==> config.mk <==
export PLATFORM = ihp-sg13g2
export DESIGN_NAME = ifft8_serial
export DESIGN_NICKNAME = d
export VERILOG_FILES = /design/src/rtl/ifft8_pkg.sv /design/src/rtl/ifft8_bfly.sv /design/src/rtl/ifft8_serial.sv
export SDC_FILE = /design/constraint.sdc
export NUM_CORES = 2
export LEC_CHECK = 0
export BUFFER_PORTS_ARGS = -buffer_cell sg13g2_buf_2
export CORE_ASPECT_RATIO = 0.7
export CORE_MARGIN = 20
export CORE_UTILIZATION = 45
export DETAILED_ROUTE_END_ITERATION = 10
export MAX_ROUTING_LAYER = Metal4
export PLACE_DENSITY = 0.68
export SETUP_SLACK_MARGIN = 0.3
export SKIP_LAST_GASP = 1
export SYNTH_ARGS = -nofsm -noshare
export SYNTH_HDL_FRONTEND = slang
export SYNTH_HIERARCHICAL = 1
export SYNTH_SLANG_ARGS = --single-unit
==> constraint.sdc <==
create_clock -name clk -period 7.7 [get_ports clk]
set_clock_uncertainty 0.1 [all_clocks]
set_input_delay 1.155 -clock clk [delete_from_list [all_inputs] [get_ports clk]]
set_output_delay 1.155 -clock clk [all_outputs]
set_load 0.01 [all_outputs]
==> src/rtl/ifft8_pkg.sv <==
// Shared types and constants for the 8-point serial IFFT: FSM states, data
// format and the conjugate twiddle table.
package ifft8_pkg;

  localparam int DATA_W = 16;
  localparam int FRAC_W = 8;

  typedef enum logic [1:0] {
    ST_LOAD    = 2'd0,
    ST_COMPUTE = 2'd1,
    ST_OUTPUT  = 2'd2
  } state_t;

  // Conjugate twiddles exp(+j*2*pi*m/8) in Q8.8, m = 0..3
  localparam logic signed [DATA_W-1:0] W0_RE = 16'sd256;
  localparam logic signed [DATA_W-1:0] W0_IM = 16'sd0;
  localparam logic signed [DATA_W-1:0] W1_RE = 16'sd181;
  localparam logic signed [DATA_W-1:0] W1_IM = 16'sd181;
  localparam logic signed [DATA_W-1:0] W2_RE = 16'sd0;
  localparam logic signed [DATA_W-1:0] W2_IM = 16'sd256;
  localparam logic signed [DATA_W-1:0] W3_RE = -16'sd181;
  localparam logic signed [DATA_W-1:0] W3_IM = 16'sd181;

  function automatic logic [2:0] bitrev3(input logic [2:0] k);
    return {k[0], k[1], k[2]};
  endfunction

endpackage

==> src/rtl/ifft8_bfly.sv <==
// Combinational radix-2 DIT butterfly: y0 = a + w*b, y1 = a - w*b, with an
// optional divide-by-two on both results.
module ifft8_bfly
  import ifft8_pkg::*;
#(
  parameter int SCALE = 1
) (
  input  logic signed [DATA_W-1:0] a_re,
  input  logic signed [DATA_W-1:0] a_im,
  input  logic signed [DATA_W-1:0] b_re,
  input  logic signed [DATA_W-1:0] b_im,
  input  logic signed [DATA_W-1:0] w_re,
  input  logic signed [DATA_W-1:0] w_im,
  output logic signed [DATA_W-1:0] y0_re,
  output logic signed [DATA_W-1:0] y0_im,
  output logic signed [DATA_W-1:0] y1_re,
  output logic signed [DATA_W-1:0] y1_im
);

  logic signed [31:0] p_rr, p_ii, p_ri, p_ir;
  logic signed [31:0] t_re_full, t_im_full;
  logic signed [DATA_W-1:0] t_re, t_im;
  logic signed [DATA_W:0] s_re, s_im, d_re, d_im;

  assign p_rr = b_re * w_re;
  assign p_ii = b_im * w_im;
  assign p_ri = b_re * w_im;
  assign p_ir = b_im * w_re;

  assign t_re_full = p_rr - p_ii;
  assign t_im_full = p_ri + p_ir;

  // Back to Q8.8 by truncation (floor), then keep the low 16 bits
  assign t_re = DATA_W'(t_re_full >>> FRAC_W);
  assign t_im = DATA_W'(t_im_full >>> FRAC_W);

  assign s_re = {a_re[DATA_W-1], a_re} + {t_re[DATA_W-1], t_re};
  assign s_im = {a_im[DATA_W-1], a_im} + {t_im[DATA_W-1], t_im};
  assign d_re = {a_re[DATA_W-1], a_re} - {t_re[DATA_W-1], t_re};
  assign d_im = {a_im[DATA_W-1], a_im} - {t_im[DATA_W-1], t_im};

  // Unscaled results wrap; scaled results keep the 17-bit sum's top 16 bits
  assign y0_re = (SCALE != 0) ? DATA_W'(s_re >>> 1) : DATA_W'(s_re);
  assign y0_im = (SCALE != 0) ? DATA_W'(s_im >>> 1) : DATA_W'(s_im);
  assign y1_re = (SCALE != 0) ? DATA_W'(d_re >>> 1) : DATA_W'(d_re);
  assign y1_im = (SCALE != 0) ? DATA_W'(d_im >>> 1) : DATA_W'(d_im);

endmodule

==> src/rtl/ifft8_serial.sv <==
// 8-point serial IFFT: load eight bins, run twelve in-place butterflies
// through one shared butterfly, then stream eight time samples.
module ifft8_serial
  import ifft8_pkg::*;
#(
  parameter int SCALE = 1
) (
  input  logic                     clk,
  input  logic                     rst,
  input  logic                     in_valid,
  output logic                     in_ready,
  input  logic signed [DATA_W-1:0] in_real,
  input  logic signed [DATA_W-1:0] in_imag,
  output logic                     out_valid,
  input  logic                     out_ready,
  output logic signed [DATA_W-1:0] out_real,
  output logic signed [DATA_W-1:0] out_imag,
  output logic [2:0]               out_index,
  output logic                     out_last,
  output state_t                   state_dbg
);

  // Handshakes: a transfer happens on a rising edge where valid && ready;
  // valid/data are held by the source until that edge, ready may be anything.

  state_t state, state_nxt;
  logic [2:0] ld_cnt;
  logic [3:0] bf_cnt;
  logic [2:0] out_cnt;

  logic signed [DATA_W-1:0] mem_re [8];
  logic signed [DATA_W-1:0] mem_im [8];

  logic       in_xfer, out_xfer;
  logic [1:0] stage, j, tw_idx;
  logic [2:0] top_addr, bot_addr;
  logic signed [DATA_W-1:0] w_re, w_im;
  logic signed [DATA_W-1:0] y0_re, y0_im, y1_re, y1_im;

  assign state_dbg = state;
  assign in_xfer   = in_valid && in_ready;
  assign out_xfer  = out_valid && out_ready;

  always_comb begin
    state_nxt = state;
    in_ready  = 1'b0;
    out_valid = 1'b0;
    case (state)
      ST_LOAD: begin
        in_ready = 1'b1;
        if (in_valid && ld_cnt == 3'd7) state_nxt = ST_COMPUTE;
      end
      ST_COMPUTE: begin
        if (bf_cnt == 4'd11) state_nxt = ST_OUTPUT;
      end
      ST_OUTPUT: begin
        out_valid = 1'b1;
        if (out_ready && out_cnt == 3'd7) state_nxt = ST_LOAD;
      end
      default: state_nxt = ST_LOAD;
    endcase
  end

  // Butterfly j of stage s pairs addresses top and top + 2^s
  assign stage = bf_cnt[3:2];
  assign j     = bf_cnt[1:0];

  always_comb begin
    top_addr = {j, 1'b0};
    bot_addr = {j, 1'b1};
    tw_idx   = 2'd0;
    case (stage)
      2'd1: begin
        top_addr = {j[1], 1'b0, j[0]};
        bot_addr = {j[1], 1'b1, j[0]};
        tw_idx   = {j[0], 1'b0};
      end
      2'd2: begin
        top_addr = {1'b0, j};
        bot_addr = {1'b1, j};
        tw_idx   = j;
      end
      default: ;
    endcase
  end

  always_comb begin
    w_re = W0_RE;
    w_im = W0_IM;
    case (tw_idx)
      2'd1: begin w_re = W1_RE; w_im = W1_IM; end
      2'd2: begin w_re = W2_RE; w_im = W2_IM; end
      2'd3: begin w_re = W3_RE; w_im = W3_IM; end
      default: ;
    endcase
  end

  ifft8_bfly #(.SCALE(SCALE)) u_bfly (
    .a_re  (mem_re[top_addr]),
    .a_im  (mem_im[top_addr]),
    .b_re  (mem_re[bot_addr]),
    .b_im  (mem_im[bot_addr]),
    .w_re  (w_re),
    .w_im  (w_im),
    .y0_re (y0_re),
    .y0_im (y0_im),
    .y1_re (y1_re),
    .y1_im (y1_im)
  );

  always_ff @(posedge clk) begin
    if (!rst) begin
      state   <= ST_LOAD;
      ld_cnt  <= 3'd0;
      bf_cnt  <= 4'd0;
      out_cnt <= 3'd0;
      for (int i = 0; i < 8; i++) begin
        mem_re[i] <= '0;
        mem_im[i] <= '0;
      end
    end else begin
      state <= state_nxt;
      case (state)
        ST_LOAD: begin
          if (in_xfer) begin
            mem_re[bitrev3(ld_cnt)] <= in_real;
            mem_im[bitrev3(ld_cnt)] <= in_imag;
            ld_cnt <= ld_cnt + 3'd1;
          end
        end
        ST_COMPUTE: begin
          mem_re[top_addr] <= y0_re;
          mem_im[top_addr] <= y0_im;
          mem_re[bot_addr] <= y1_re;
          mem_im[bot_addr] <= y1_im;
          bf_cnt <= (bf_cnt == 4'd11) ? 4'd0 : bf_cnt + 4'd1;
        end
        ST_OUTPUT: begin
          if (out_xfer) out_cnt <= out_cnt + 3'd1;
        end
        default: ;
      endcase
    end
  end

  // Outputs read straight from memory, so they hold while out_ready is low
  assign out_index = out_cnt;
  assign out_real  = out_valid ? mem_re[out_cnt] : '0;
  assign out_imag  = out_valid ? mem_im[out_cnt] : '0;
  assign out_last  = out_valid && (out_cnt == 3'd7);

endmodule

==> metrics.md <==
| Metric | Value |
|---|---|
| Critical path class | register to register |
| Root Driver | buf_16 |
| Initial antenna violation count | 0 |
| Clk network pwr share | 27.3% |
| Die footprint | 298000 µm² |
| Int Power | 3596 µW |
| Antenna cells | 0 |
| Max Cap Viol | 0 |
| Worst reg2reg path depth | 61 |
| Starting Density | 45.38% |
| Slowest CP cell | nand4_1 |
| Total Routing Usage GR | 19.07% |
| Synth Flop Type | dfrbpq_1 |
| Sw Share | 32.68% |
| Mapped Area | 114900 µm² |
| Critical path's largest stage delay | 0.37 ns |
| GRT overflow | 0 |
| Syn Area/Cell | 11.16 µm² |
| Design area | 120100 µm² |
| LEAKAGE | 8.789 µW |
| Total number of H-tree levels | 3 |
| Vias in the first global route | 67230 |
| Antenna-violating nets left | 0 |
| Ranking of synthesized cells by area | xnor2_1 17%, dfrbpq_1 12%, nand2_1 11% |
| Sequential Power Share | 37.1% |
| Total wire length | 340.4 mm |
| Largest vdd supply drop | 3.922 mV |
| Largest net degree at the start of global routing | 89 |
| WP data arrival | 7.65 ns |
| Vias | 71880 |
| Vias per inst | 6.657 |
| 1st-iter DRT viols | 5959 |
| Util after Layout | 47.42% |
| Share of cells above drive strength 1 | 5.075% |
| Top-count cell post-synth | nand2_1 |
| Die Height | 462.7 µm |
| Slew HR | 59.04% |
| Gpl congestion | 0.7422 |
| Final hold vios | 0 |
| #FFs+latches synth | 271 |
| Crit path capture type | register |
| # IOs | 76 |
| Non-Filler Instances | 10800 |
| Clk slew on worst S/H paths | 0.03 ns |
| Power per cell area | 44.60 nW/µm² |
| Core ar. | 253200 µm² |
| Die X | 643.9 µm |
| RR Endpoint | mem_im[7][9] |
| Cells after Synth | 10300 |
| Row count | 111 |
| Post-Place Cells | 10350 |
| Worst Tran Pin Value | 1.027 ns |
| Crit path required time | 7.74 ns |
| 1st-pass router iterations | 5 |
| Routed len/inst | 31.52 µm |
| Hold Buf Count CTS | 0 |
| Worst-skew pair later-pin latency | 0.28 ns |
| Area leader, netlist | xnor2_1 |
| Crit path max fanout | 7 |
| Worst hold-check path type | register to register |
| Worst reg2reg setup slack | 0.09 ns |
| Most used cell, CP | buf_1 |
| Reg-to-Reg Start | bf_cnt[0] |
| Final Setup Violations | 0 |
| Switching power | 1750 µW |
| Longest Clk Path Bufs | 3 |
| Power share of the combinational group | 35.6% |
| Clk sinks | 271 |
| Yosys cell types | 41 |
| # Taps | 0 |
| Post-synth top area share | 17.29% |
| TritonCTS clock tree | done |
| Yosys synthesis warning count | 4 |
| DRC Markers | 0 |
| TritonCTS Buffers | 43 |
| RSZ-0062 raised after global routing | true |
| Setup crit start kind | register |
| Post-synth top cells | 1666 x nand2_1, 1368 x xnor2_1, 1147 x o21ai_1 |
| Post-DP HPWL | 277.0 mm |
| Final net count | 10830 |
| Critical Path Start | bf_cnt[0] |
| Port Buffers | 75 |
| Dpl cell area | 113700 µm² |
| Area grow syn2layout | 4.501% |
| Max-fanout violation count | 0 |
| Post-synthesis sequential area ratio | 11.56% |
| Worst setup path end | mem_im[7][9] |
| Final cycle utilization of the critical path | 98.86% |
| Status | finished, final reports clean |
| First-pass GRT wire length | 492.7 mm |
| Final Slew Violations | 0 |
| Fmax | 131.4 MHz |
| Final min period | 7.612 ns |
-- sequential cells by signal, indices dropped and copies added (netlist names), named ones only --
signal     count
ld_cnt         3
mem_im       128
mem_re       128
bf_cnt         4
state_dbg      2
out_index      3
-- cell type report --
| cell class | instances | area [µm²] |
|---|---|---|
| Clock buffer | 49 | 2223 |
| Clock inverter | 1 | 5.443 |
| Fill cell | 15860 | 133100 |
| Inverter | 421 | 2308 |
| Multi-Input combinational cell | 8409 | 88580 |
| Sequential cell | 271 | 13280 |
| Tie cell | 282 | 2047 |
| Timing Repair Buffer | 1366 | 11600 |
-- worst max-delay path: cells and delay by family (launching register included) --
kind | cells | cell delay (ns)
AO/OA/AOI/OAI | 16 | 1.94
XOR/XNOR | 7 | 1.07
buffers and inverters | 28 | 2.72
flip-flops | 1 | 0.21
AND/OR/NAND/NOR | 10 | 1.37
-- what timing repair did --
| item | 4_1_cts | 5_1_grt |
|---|---|---|
| gates resized for setup | 57 | 158 |
| setup buffers | 150 | 247 |
| pin swaps | 103 | 247 |
| endpoints found under the hold margin | 0 | 0 |
| endpoints found under the setup margin | 101 | 115 |
-- stage by stage --
step | worst slack [ns] | setup TNS [ns] | hold WS (ns) | total power, µW
final | 0.08789 | 0 | 0.2069 | 5354
after global routing | -0.3107 | -8.474 | 0.2245 | 5499
after CTS | 0.2995 | 0 | 0.2049 | 4981
after detailed placement | -0.3895 | -15.62 | 0.1980 | 3507
after global placement | -0.2563 | -6.911 | 0.1881 | 3484
after floorplan | 1.323 | 0 | 0.1721 | 3189
-- worst min path at each step --
stage / start / to / slack, ns / depth (start not counted)
floorplan: mem_re[7][13] / mem_re[7][13] / 0.17 / 2
global placement: mem_re[7][13] / mem_re[7][13] / 0.19 / 2
detailed placement: mem_re[7][13] / mem_re[7][13] / 0.20 / 2
CTS: mem_re[7][13] / mem_re[7][13] / 0.20 / 2
global route: mem_re[7][13] / mem_re[7][13] / 0.22 / 2
finish: mem_re[7][13] / mem_re[7][13] / 0.21 / 2
-- per-layer routing --
metal	wire, µm	GRT usage, %	vias to the layer above
Metal1	-	-	34680
Metal2	138500	27.85	33330
Metal3	178900	27.20	3877
Metal4	23020	0.2605	0
Metal5	0	-	-
-- layout by cell type (no fill, tap or decap), types with 8 or more instances in the layout --
cell and n:
nand2_2 31, mux2_2 8, buf_4 48, a21oi_2 37
a22oi_1 401, or4_1 8, or3_1 36, or2_1 254
nor4_1 16, nor3_2 11, buf_16 50, inv_1 415
tiehi 271, nand2_1 1641, nor2b_1 163, tielo 11
nor2_1 671, buf_2 249, xnor2_1 1368, nand4_1 124
a221oi_1 140, and4_1 24, a21o_1 167, nor3_1 151
a21oi_1 447, buf_8 52, mux2_1 130, nand3_1 208
buf_1 1016, xor2_1 459, and3_1 39, mux4_1 64
nor2_2 26, dfrbpq_1 268, and2_1 344, o21ai_1 1147
nand3b_1 27, nand2b_1 241
-- logic make-up after synthesis --
logic type / Yosys count / share of synthesized area, %
AO/OA/AOI/OAI: 2346 / 20.41
XOR/XNOR: 1827 / 23.09
buffers and inverters: 1615 / 11.74
flip-flops: 271 / 11.56
multiplexers: 202 / 4.303
other: 2 / 0.01264
AND/OR/NAND/NOR: 4034 / 28.89
-- power groups by stage --
| stage | combinational, µW | sequential, µW | clock, µW |
|---|---|---|---|
| 6_report | 1900 | 1990 | 1460 |
| 5_1_grt | 2010 | 1990 | 1500 |
| 4_1_cts | 1560 | 1990 | 1430 |
| 3_5_place_dp | 1510 | 2000 | 0 |
| 3_3_place_gp | 1480 | 2000 | 0 |
| 2_1_floorplan | 1200 | 1990 | 0 |
No activity file was read; power rests on OpenSTA's default activity.
